## config.mk

```make
export PLATFORM = asap7
export DESIGN_NAME = fetch_hazard_ctrl
export DESIGN_NICKNAME = d
export VERILOG_FILES = /design/src/rtl/mips_pkg.sv /design/src/rtl/sat_counter.sv /design/src/rtl/fetch_hazard_ctrl.sv
export SDC_FILE = /design/constraint.sdc
export NUM_CORES = 1
export LEC_CHECK = 0
export BUFFER_PORTS_ARGS = -buffer_cell BUFx2_ASAP7_75t_R
export CAP_MARGIN = 20
export CORE_MARGIN = 2.5
export CORE_UTILIZATION = 49
export CORNER = BC
export CTS_BUF_LIST = BUFx8_ASAP7_75t_R
export DETAILED_ROUTE_END_ITERATION = 16
export PLACE_DENSITY = 0.86
export SETUP_SLACK_MARGIN = 10.0
export SLEW_MARGIN = 40
export SYNTH_ARGS = -nofsm -noshare
export SYNTH_HDL_FRONTEND = slang
export SYNTH_SLANG_ARGS = --single-unit
```

## constraint.sdc

```tcl
# times in ps, capacitances in fF
create_clock -name clk -period 198 [get_ports clk]
set_clock_uncertainty 5 [all_clocks]
set_input_delay 9.9 -clock clk [delete_from_list [all_inputs] [get_ports clk]]
set_output_delay 9.9 -clock clk [all_outputs]
set_load 0.5 [all_outputs]
```

## src/rtl/mips_pkg.sv

```systemverilog
// rtl/mips_pkg.sv - shared types and constants for the MIPS fetch-stage control slice
//
// Purpose: fetch-controller state encoding, fetch PC-mux select encoding
//          and register-index width shared by the fetch control blocks.
// Ports:   none (package).

package mips_pkg;

  localparam int REG_W = 5;

  // Fetch PC-mux select, formed as {if_stall, if_redirect}.
  localparam logic [1:0] PCSEL_SEQ    = 2'b00;
  localparam logic [1:0] PCSEL_BRANCH = 2'b01;
  localparam logic [1:0] PCSEL_HOLD   = 2'b10;

  typedef enum logic [1:0] {
    RUN      = 2'd0,
    STALL    = 2'd1,
    REDIRECT = 2'd2,
    FLUSH    = 2'd3
  } state_t;

endpackage

```

## src/rtl/sat_counter.sv

```systemverilog
// rtl/sat_counter.sv - saturating up-counter with synchronous clear
//
// Purpose: counts cycles with inc=1. It stops at all-ones and never wraps.
//          A synchronous clear takes priority over an increment in the same cycle.
// Ports:   clk   - rising-edge clock
//          rst_n - asynchronous active-low reset (count -> 0)
//          clr   - synchronous clear
//          inc   - increment request for this cycle
//          count - current count [WIDTH-1:0]

module sat_counter #(
  parameter int WIDTH = 16
) (
  input  logic             clk,
  input  logic             rst_n,
  input  logic             clr,
  input  logic             inc,
  output logic [WIDTH-1:0] count
);

  always_ff @(posedge clk or negedge rst_n) begin
    if (!rst_n) begin
      count <= '0;
    end else if (clr) begin
      count <= '0;
    end else if (inc && (count != '1)) begin
      count <= count + WIDTH'(1);
    end
  end

endmodule

```

## src/rtl/fetch_hazard_ctrl.sv

```systemverilog
// rtl/fetch_hazard_ctrl.sv - load-use stall and branch redirect/flush control for MIPS fetch
//
// Purpose: detects load-use hazards between decode and execute and reacts to
//          taken branches. A Moore FSM drives the fetch stall, redirect and
//          flush controls. Two saturating counters record stall and flush cycles.
// Ports:   clk, rst_n              - clock, asynchronous active-low reset
//          id_rs, id_rt            - decode source register fields
//          id_uses_rt              - decode instruction reads rt
//          ex_mem_read, ex_rt      - execute-stage load and its destination
//          branch_taken            - branch/jump resolved taken
//          branch_target           - taken target byte address
//          cnt_clr                 - synchronous clear of both counters
//          if_stall, if_redirect   - PC-mux select {if_stall, if_redirect}
//          if_redirect_addr        - captured branch target
//          ifid_flush, idex_bubble - pipeline register NOP controls
//          stall_cnt, flush_cnt    - saturating cycle counters

module fetch_hazard_ctrl
  import mips_pkg::*;
#(
  parameter int LOAD_STALL_CYCLES = 1,
  parameter int BRANCH_PENALTY    = 1,
  parameter int COUNT_W           = 16
) (
  input  logic               clk,
  input  logic               rst_n,
  input  logic [REG_W-1:0]   id_rs,
  input  logic [REG_W-1:0]   id_rt,
  input  logic               id_uses_rt,
  input  logic               ex_mem_read,
  input  logic [REG_W-1:0]   ex_rt,
  input  logic               branch_taken,
  input  logic [31:0]        branch_target,
  input  logic               cnt_clr,
  output logic               if_stall,
  output logic               if_redirect,
  output logic [31:0]        if_redirect_addr,
  output logic               ifid_flush,
  output logic               idex_bubble,
  output logic [COUNT_W-1:0] stall_cnt,
  output logic [COUNT_W-1:0] flush_cnt
);

  // The remain counter only ever holds values up to max(L, P) - 1.
  localparam int REM_MAX    = (LOAD_STALL_CYCLES > BRANCH_PENALTY) ? LOAD_STALL_CYCLES
                                                                   : BRANCH_PENALTY;
  localparam int REM_W      = (REM_MAX > 1) ? $clog2(REM_MAX) : 1;
  localparam int STALL_INIT = LOAD_STALL_CYCLES - 1;
  localparam int FLUSH_INIT = (BRANCH_PENALTY > 0) ? BRANCH_PENALTY - 1 : 0;

  state_t           state;
  state_t           state_nx;
  logic [REM_W-1:0] remain;
  logic [REM_W-1:0] remain_nx;
  logic             capture;
  logic             hazard;

  // Register $0 is hardwired to zero, so a load that targets it creates no dependency.
  assign hazard = ex_mem_read && (ex_rt != '0) &&
                  ((ex_rt == id_rs) || (id_uses_rt && (ex_rt == id_rt)));

  always_ff @(posedge clk or negedge rst_n) begin
    if (!rst_n) begin
      state            <= RUN;
      remain           <= '0;
      if_redirect_addr <= '0;
    end else begin
      state  <= state_nx;
      remain <= remain_nx;
      if (capture) begin
        if_redirect_addr <= branch_target;
      end
    end
  end

  always_comb begin
    state_nx  = state;
    remain_nx = remain;
    capture   = 1'b0;
    case (state)
      RUN: begin
        // A branch wins over a same-cycle hazard. The stalled instruction is on the wrong path.
        if (branch_taken) begin
          state_nx = REDIRECT;
          capture  = 1'b1;
        end else if (hazard) begin
          state_nx  = STALL;
          remain_nx = REM_W'(STALL_INIT);
        end
      end
      STALL: begin
        if (branch_taken) begin
          state_nx = REDIRECT;
          capture  = 1'b1;
        end else if (remain == '0) begin
          state_nx = RUN;
        end else begin
          remain_nx = remain - REM_W'(1);
        end
      end
      REDIRECT: begin
        // Branches and hazards seen here come from wrong-path instructions, so they are ignored.
        if (BRANCH_PENALTY > 0) begin
          state_nx  = FLUSH;
          remain_nx = REM_W'(FLUSH_INIT);
        end else begin
          state_nx = RUN;
        end
      end
      FLUSH: begin
        if (remain == '0) begin
          state_nx = RUN;
        end else begin
          remain_nx = remain - REM_W'(1);
        end
      end
      default: state_nx = RUN;
    endcase
  end

  // Moore decode. Stall and redirect are mutually exclusive by construction.
  always_comb begin
    if_stall    = 1'b0;
    if_redirect = 1'b0;
    ifid_flush  = 1'b0;
    idex_bubble = 1'b0;
    case (state)
      STALL: begin
        if_stall    = 1'b1;
        idex_bubble = 1'b1;
      end
      REDIRECT: begin
        if_redirect = 1'b1;
        ifid_flush  = 1'b1;
      end
      FLUSH:   ifid_flush = 1'b1;
      default: ;
    endcase
  end

  sat_counter #(.WIDTH(COUNT_W)) u_stall_cnt (
    .clk   (clk),
    .rst_n (rst_n),
    .clr   (cnt_clr),
    .inc   (if_stall),
    .count (stall_cnt)
  );

  sat_counter #(.WIDTH(COUNT_W)) u_flush_cnt (
    .clk   (clk),
    .rst_n (rst_n),
    .clr   (cnt_clr),
    .inc   (ifid_flush),
    .count (flush_cnt)
  );

endmodule

```

==> metrics, run 1 <==
status completed; Avg Cell Area, Syn 0.139 um^2; Synthesis Warnings 1; CTS tree built; Placed Area 66.9 um^2; # rows 37; Final Cell Area 75.5 um^2; first-pass GRT wire length 2.27 mm; r2r startpoint state[1]$_DFFE_PN0P_; final worst setup slack 11.4 ps; clock root cell BUFx8; crit-path max FO 7; master of the slowest instance on the critical path DFFASRHQNx1; I/O Buffers 120; count leader, synth INVx1; TritonCTS Buffers 9; clock sinks 66; final wirelength 1.47 mm; worst reg2reg path endpoint u_flush_cnt.count[15]$_DFFE_PN0P_; Worst-Margin Slew approximately 65 ps; CTS Buffer Depth 2; count of different cell masters after synthesis 30; cell taking the most area after synthesis DFFASRHQNx1; antenna cells 0; crit end category flip-flop; Starting DRT DRC Count 89; maxcap violations 0; Initial Util a little over 50%; min Tclk post-route 187 ps; setup_tns 0 ps; number of global-route vias before repair around 4.3k; CP Cell Sequence BUFx3 > OR5x1 > OR2x2 > OR4x1 > AOI21x1; worst relative slew slack about 80%; crit path DAT 207 ps; routed wl M3 646 um; Layout fillers 431; Worst Reg2Reg Path Length in Cells 5; Worst-path clk slew 11 ps; Die X-Extent 15.3 um; post-synthesis sequential area ratio approximately 48%; Hold Path Stages 4; Die Area 234 um^2; drt first pass iters 4; post-layout instance count excluding filler cells approximately 740; period utilization 94.2%; largest net degree at the start of global routing 49; Residual DRC 0; post-synth top area share 48.1%; slowest stage delay, CP approximately 45 ps; Global Route Usage Sum 7.53%; Setup Viol. Count Final 0; leakage between 30 and 40 nW; dpl cells ~640; Final nets a little over 700; Critical path buffers and inverters 1; ranking of synthesized cells by area DFFASRHQNx1, AO21x1, NOR2x1; top-level I/O count 121; area of the mapped netlist around 52 um^2; top_reg_cell synth DFFASRHQNx1; average via count per standard cell approximately 6.3; WL per Instance ~2.0 um; H-tree levels 3; hold slack 2.28 ps; M2 WL around 510 um; PwrDens 25,700 nW/um^2; type of the most critical hold path in -> reg; Final ANT Viol Nets 0; DR WL M4 247 um; Worst Path Class, Setup reg -> reg; maximum vdd drop 12.6 mV; worst path required time roughly 220 ps; DP HPWL 1.05 mm; GRT overflow 0; core area 102 um^2; Hold Crit Start branch_target[26]; list of most frequent post-synthesis cells INVx1, DFFASRHQNx1, AO21x1; #FFs+latches synth 66; Vert. Die Dim 15.3 um; worst skew pair latency 40 ps; final hold violation count 0; detailed-route via count 4,657; P&R area growth vs syn 45.0%; family with the most delay on the worst path simple AND/OR/NAND/NOR gates; f_max 5.36 GHz; RePlAce Congestion roughly 0.55; unrepaired setup endpoints after global routing yes; share of layout cells above drive strength 1 41.5%; Async SR Flop Fraction 100%; Slew Viols, Final 0; synthesized instance count 374; slack of the worst reg-to-reg path ~11 ps; Place WS 4.06 ps; Hold Path End if_redirect_addr[26]$_DFFE_PN0P_; Startpoint Class flip-flop
layer usage:
metal | up-vias | GRT usage, % | share of wire (%)
M6 | 0 | 0 | 0
M2 | 2437 | 16.3 | 35
M5 | 0 | 2.45 | 4.4
M3 | 411 | 13.9 | 44
M1 | 1759 | - | -
M4 | 50 | 4.41 | 17
M7 | - | 0 | 0
layout by cell type, fill, tap and decap left out, types with 8 or more instances in the layout:
cell	n
AO21x1	50
NOR2x1	47
AND3x1	15
AND5x1	8
XNOR2x2	10
OR4x1	9
INVx1	71
OR3x1	11
BUFx3	34
DFFASRHQNx1	66
NAND2x1	10
TIEHIx1	66
AND4x1	12
BUFx2	194
BUFx8	12
logic make-up after synthesis:
kind of cell | synth area share [%]
AOI/OAI and AO/OA | 15.3
and+or+nand+nor | 24.4
buffers and inverters | 8.99
xor gates and xnor gates | 3.08
DFF | 48.1
other | 0.0841
area by class of cell:
class	count	area [um^2]	area share [%]
clock buffer	12	2.10	2.78
tap	74	2.16	2.86
clock inverter	3	0.175	0.232
sequential	66	25.0	33.2
tie	66	2.89	3.83
timing repair buffer	231	17.6	23.3
inverter	71	3.12	4.14
multi-input combinational	218	22.4	29.7
flip-flops by register name, indices dropped and copies added, names as in the netlist:
signal / cells
u_stall_cnt.count: 16
if_redirect_addr: 32
state: 2
u_flush_cnt.count: 16
what timing repair did:
action,in CTS,in global routing
endpoints found under the hold margin,57,0
gates resized for setup,3,3
endpoints found under the setup margin,10,11
pin swaps,1,2
hold buffers,74,0
setup buffers,0,8
cloned,0,1
how the worst max path moves through the flow:
stage	startpoint	end	slack, ps	cells past startpoint
global placement	u_stall_cnt.count[15]$_DFFE_PN0P_	u_stall_cnt.count[5]$_DFFE_PN0P_	9	4
finish	state[1]$_DFFE_PN0P_	u_flush_cnt.count[15]$_DFFE_PN0P_	11	5
CTS	u_stall_cnt.count[15]$_DFFE_PN0P_	u_stall_cnt.count[5]$_DFFE_PN0P_	10	4
detailed placement	u_stall_cnt.count[15]$_DFFE_PN0P_	u_stall_cnt.count[5]$_DFFE_PN0P_	4	4
floorplan	u_flush_cnt.count[0]$_DFFE_PN0P_	u_flush_cnt.count[15]$_DFFE_PN0P_	8	6
global route	state[1]$_DFFE_PN0P_	u_flush_cnt.count[15]$_DFFE_PN0P_	8	5
worst min-delay path, cell delays in order:
cell,delay (ps)
BUFx2,10
BUFx2,12
BUFx2,12
AO21x1,14
where the power goes:
part / switching (W) / leakage (nW) / internal [W]
Sequential: 0.000108 / 7.10 / 0.000593
Combinational: 0.000361 / 29.3 / 0.000421
Clock: 0.000178 / 1.92 / 0.000277
through the flow:
stage | util, % | total power [W]
floorplan | - | 0.00114
global placement | 65.2 | 0.00139
detailed placement | 65.2 | 0.00140
CTS | 72.8 | 0.00190
global route | 73.6 | 0.00201
finish | 73.6 | 0.00194
Power figures use the tool's default switching activity.
==> run 2: changes to the inputs <==
SYNTH_HIERARCHICAL = 1   (was default)
SYNTH_MINIMUM_KEEP_SIZE = 0   (was default)
==> metrics, run 2 <==
Top Registers if_redirect_addr x32, u_flush_cnt/count x16, u_stall_cnt/count x16; slowest stage delay, CP 43 ps; Starting DRT DRC Count 86; area of the mapped netlist between 40 and 50 um^2; CTS Buffer Depth 2; CP dominant cell by count OR4x2; Place WS 0.216 ps; share of layout cells above drive strength 1 45.8%; Setup Viol. Count Final 0; master of the slowest instance on the critical path DFFASRHQNx1; Die X-Extent between 15 and 20 um; Critical path buffers and inverters 0; Avg Cell Area, Syn approximately 0.14 um^2; P&R area growth vs syn 47.0%; leakage 38.8 nW; unrepaired setup endpoints after global routing yes; Layout fillers between 400 and 500; max FFs per register 32; r2r startpoint u_stall_cnt/count[2]$_DFFE_PN0P_; H-tree levels 3; maximum vdd drop between 10 and 15 mV; average via count per standard cell 5.87; PwrDens 25,300 nW/um^2; family with the most delay on the worst path simple AND/OR/NAND/NOR gates; type of the most critical hold path in -> async; post-synth top area share 50.5%; Synthesis Warnings 34; Worst Reg2Reg Path Length in Cells 5; WL per Instance about 1.9 um; DP HPWL ~1000 um; GRT overflow 0; status completed; Startpoint Class flip-flop; hold slack 0.595 ps; crit-path max FO 6; # rows 36; Slew Viols, Final 0; Worst-Margin Slew 91.3 ps; Vert. Die Dim approximately 15 um; Worst-path clk slew 11 ps; top_reg_cell synth DFFASRHQNx1; core area 97.1 um^2; Async SR Flop Fraction 100%; maxcap violations 0; Final ANT Viol Nets 0; list of most frequent post-synthesis cells INVx1, DFFASRHQNx1, AO21x1; worst reg2reg path endpoint u_stall_cnt/count[13]$_DFFE_PN0P_; first-pass GRT wire length 2.11 mm; final wirelength about 1.4 mm; min Tclk post-route approximately 200 ps; clock root cell BUFx8; crit end category flip-flop; antenna cells 0; f_max 5.12 GHz; number of global-route vias before repair 4,072; final hold violation count 0; CP Cell Sequence OR4x2 > OR3x2 > OR4x2 > NAND2x1 > AND3x2; crit path DAT approximately 220 ps; #FFs+latches synth 66; top-level I/O count 121; RePlAce Congestion approximately 0.54; commonest non-fill, non-tap cell in the layout BUFx2; Multi-input gate area 20.1 um^2; count of different cell masters after synthesis 32; detailed-route via count 4,217; I/O Buffers 120; Top reg by flops if_redirect_addr; worst skew pair latency 40 ps; synthesized instance count 347; Residual DRC 0; Global Route Usage Sum 7.13%; cell taking the most area after synthesis DFFASRHQNx1; largest net degree at the start of global routing 41; drt first pass iters 2; most frequent cells in the layout BUFx2, INVx1, DFFASRHQNx1, TIEHIx1, AO21x1; slack of the worst reg-to-reg path 3 ps; post-layout util 75.0%; Final Cell Area between 70 and 80 um^2; Die Area 227 um^2; post-layout instance count excluding filler cells 718; Worst Path Class, Setup reg -> reg; worst relative slew slack 71.5%; dpl cells 623; worst path required time 219 ps; clock sinks 66; Initial Util 51.1%; period utilization 98.6%; final worst setup slack 2.81 ps; count leader, synth INVx1; Placed Area 64.8 um^2; post-synthesis sequential area ratio 50.5%; Reg area 25.0 um^2; ranking of synthesized cells by area DFFASRHQNx1, AO21x1, NOR2x1; Final nets 696; CTS tree built; TritonCTS Buffers 9
==> run 2: changes by cell type after synthesis, sizes merged, moves of 6 or more <==
cell,previous run,this run
AND5,8,0
AND4,12,2
AO21,50,44
OR4,9,16
NOR2,47,39
BUF,19,12
==> run 2: cells by family after synthesis <==
| group | Yosys count | share of synthesized area [%] |
|---|---|---|
| AND/OR/NAND/NOR | 119 | 22.8 |
| buffers and inverters | 82 | 9.23 |
| flip-flops | 66 | 50.5 |
| AO/OA/AOI/OAI | 63 | 12.5 |
| XOR/XNOR | 14 | 4.73 |
| other | 3 | 0.265 |
==> run 2: power breakdown <==
group	switching (W)	internal, W	total, W	leakage (nW)
registers	0.000105	0.000591	0.000696	7.10
clock network	0.000180	0.000213	0.000393	1.53
logic	0.000346	0.000410	0.000757	30.2
total	0.000631	0.00121	0.00185	38.8
==> run 2: metal layers <==
metal	vias to the layer above	wire length (um)	track usage (%)
M4	46	203	4.57
M3	326	630	13.7
M6	0	0	0
M1	1619	-	-
M2	2226	480	14.8
M5	0	47	1.93
M7	-	0	0
==> run 2: final cells by class <==
class | instances | share of cell area, %
clock buffers | 9 | 2.16
clock inverters | 5 | 0.400
inverters | 70 | 4.24
multi-input cells | 196 | 27.5
flip-flops and latches | 66 | 34.3
well taps | 72 | 2.88
tie cells | 66 | 3.96
repair buffers | 234 | 24.5
==> run 2: repair_timing <==
action,4_1_cts,5_1_grt
hold endpoints to repair,63,0
endpoints found under the setup margin,14,16
gates resized for setup,4,1
setup buffers,5,4
hold buffers,72,0
pin swaps,10,6
==> run 2: worst max-delay path by stage <==
stage	start	endpoint	slack, ps	cells after the start
floorplan	u_flush_cnt/count[0]$_DFFE_PN0P_	u_flush_cnt/count[13]$_DFFE_PN0P_	-3	6
global placement	state[1]$_DFFE_PN0P_	u_stall_cnt/count[13]$_DFFE_PN0P_	4	7
detailed placement	state[1]$_DFFE_PN0P_	u_stall_cnt/count[13]$_DFFE_PN0P_	0.2	7
CTS	u_flush_cnt/count[1]$_DFFE_PN0P_	u_flush_cnt/count[13]$_DFFE_PN0P_	5	5
global route	state[1]$_DFFE_PN0P_	u_stall_cnt/count[13]$_DFFE_PN0P_	-0.04	7
finish	u_stall_cnt/count[2]$_DFFE_PN0P_	u_stall_cnt/count[13]$_DFFE_PN0P_	3	5
==> run 2: per-stage QoR <==
stage	power [W]	setup TNS, ps
final	0.00185	0
after global placement	0.00138	0
after global routing	0.00192	-0.0368
after detailed placement	0.00139	0
after CTS	0.00182	0
after floorplan	0.00114	-9.36
==> run 2: worst min-delay path, stage by stage <==
cell    delay (ps)
BUFx2           10
BUFx2           11
BUFx2           14
BUFx6f          21
==> run 3: changes to the inputs <==
CORE_ASPECT_RATIO = 0.5   (was default)
PLACE_DENSITY = default   (was 0.86)
PLACE_DENSITY_LB_ADDON = 0.12   (was default)
==> metrics, run 3 (synthesized netlist as in run 2, its figures left out) <==
# rows 25; core area between 90 and 100 um^2; largest net degree at the start of global routing 26; RePlAce Congestion 0.550; Slew Viols, Final 0; Critical path origin u_flush_cnt/count[3]$_DFFE_PN0P_; worst path required time 220 ps; Top reg by flops if_redirect_addr; hold slack 0.768 ps; Residual DRC 0; Hold Crit Start branch_taken; routed wl M3 approximately 600 um; final wirelength 1.32 mm; post-layout instance count excluding filler cells just over 700; P&R area growth vs syn 47.5%; CTS tree built; detailed-route via count 4,200; crit-path max FO 6; Worst Reg2Reg Path Length in Cells 5; Top Registers if_redirect_addr x32, u_flush_cnt/count x16, u_stall_cnt/count x16; worst reg2reg path endpoint u_flush_cnt/count[13]$_DFFE_PN0P_; Final ANT Viol Nets 0; Hold Path Stages 3; GRT overflow 0; slack of the worst reg-to-reg path 2 ps; Die X-Extent a little under 20 um; Worst-path clk slew 12 ps; H-tree levels 3; Final nets 703; dpl cells 605; clock root cell BUFx8; DR WL M4 169 um; crit path DAT 218 ps; Placed Area 64.5 um^2; Initial Util 51.9%; antenna cells 0; M2 WL 432 um; Vert. Die Dim between 10 and 15 um; Total Power around 0.0019 W; max FFs per register 32; Starting DRT DRC Count 102; Worst-Margin Slew roughly 81 ps; TritonCTS Buffers 9; Die Area 233 um^2; Worst Path Class, Setup reg -> reg; average via count per standard cell 5.96; f_max 5.10 GHz; PwrDens 26,100 nW/um^2; worst relative slew slack 74.8%; maxcap violations 0; final hold violation count 0; leakage approximately 39 nW; Setup Viol. Count Final 0; Final Cell Area between 70 and 80 um^2; most frequent cells in the layout BUFx2, INVx1, DFFASRHQNx1, TIEHIx1, AO21x1; DP HPWL roughly 970 um; min Tclk post-route 196 ps; Global Route Usage Sum a little under 7%; maximum vdd drop 7.58 mV; period utilization 99.0%; drt first pass iters 3; I/O Buffers 120; type of the most critical hold path in -> reg; WL per Instance 1.87 um; top-level I/O count between 100 and 150; r2r startpoint u_flush_cnt/count[3]$_DFFE_PN0P_; Startpoint Class flip-flop; share of layout cells above drive strength 1 46.9%; crit end category flip-flop; Hold Path End state[1]$_DFFE_PN0P_; commonest non-fill, non-tap cell in the layout BUFx2; status completed; number of global-route vias before repair 3,988; worst skew pair latency ~40 ps; unrepaired setup endpoints after global routing yes; CTS Buffer Depth 2; clock sinks 66; first-pass GRT wire length 2.01 mm
==> run 3: metrics by stage <==
step                worst slack, ps  util [%]  setup TNS (ps)
floorplan                     -3.38         -           -9.36
global route                 -0.150      76.6          -0.171
detailed placement            0.574      67.5               0
finish                         2.00      76.6               0
CTS                            3.96      76.1               0
global placement               4.43      67.5               0
==> run 3: worst max-delay path by stage <==
stage	endpoint	slack [ps]	cells past startpoint
2_1_floorplan	u_flush_cnt/count[13]$_DFFE_PN0P_	-3	6
6_report	u_flush_cnt/count[13]$_DFFE_PN0P_	2	5
5_1_grt	u_stall_cnt/count[13]$_DFFE_PN0P_	-0.2	5
4_1_cts	u_stall_cnt/count[13]$_DFFE_PN0P_	4	5
3_5_place_dp	u_stall_cnt/count[13]$_DFFE_PN0P_	0.6	7
3_3_place_gp	u_stall_cnt/count[13]$_DFFE_PN0P_	4	7
==> run 3: worst max-delay path, cell delays in order (launching register included) <==
cell and delay, ps:
DFFASRHQNx1 42, OR4x2 39, OR3x2 33, OR4x2 32, NAND2x1 9, AND3x2 20
==> run 3: timing repair <==
action                                 in CTS  in global routing
hold buffers                               76                  3
endpoints found under the hold margin      58                  3
pin swaps                                  13                  8
setup endpoints to repair                  14                 18
setup buffers                               3                  2
resized for setup                           4                  3
==> run 3: final cells by class <==
type | count | area (um^2)
clock buffers | 10 | 1.75
clock inverters | 6 | 0.481
multi-input cells | 196 | 20.1
well taps | 50 | 1.46
fillers | 506 | 22.4
tie cells | 66 | 2.89
inverters | 70 | 3.11
flip-flops and latches | 66 | 25.0
repair buffers | 241 | 18.4
==> run 3: per-layer routing <==
metal	vias to the layer above	global-route usage (%)	share of wire, %
M3	323	12.8	45
M6	0	0	0
M5	0	3.73	8.8
M2	2158	13.2	33
M7	-	0	0
M4	89	3.56	13
M1	1630	-	-
==> run 3: where the power goes <==
part           total [W]  switching [W]  internal [W]
clock           0.000447       0.000203      0.000244
combinational   0.000773       0.000347      0.000426
sequential      0.000691       0.000100      0.000590
total            0.00191       0.000650       0.00126
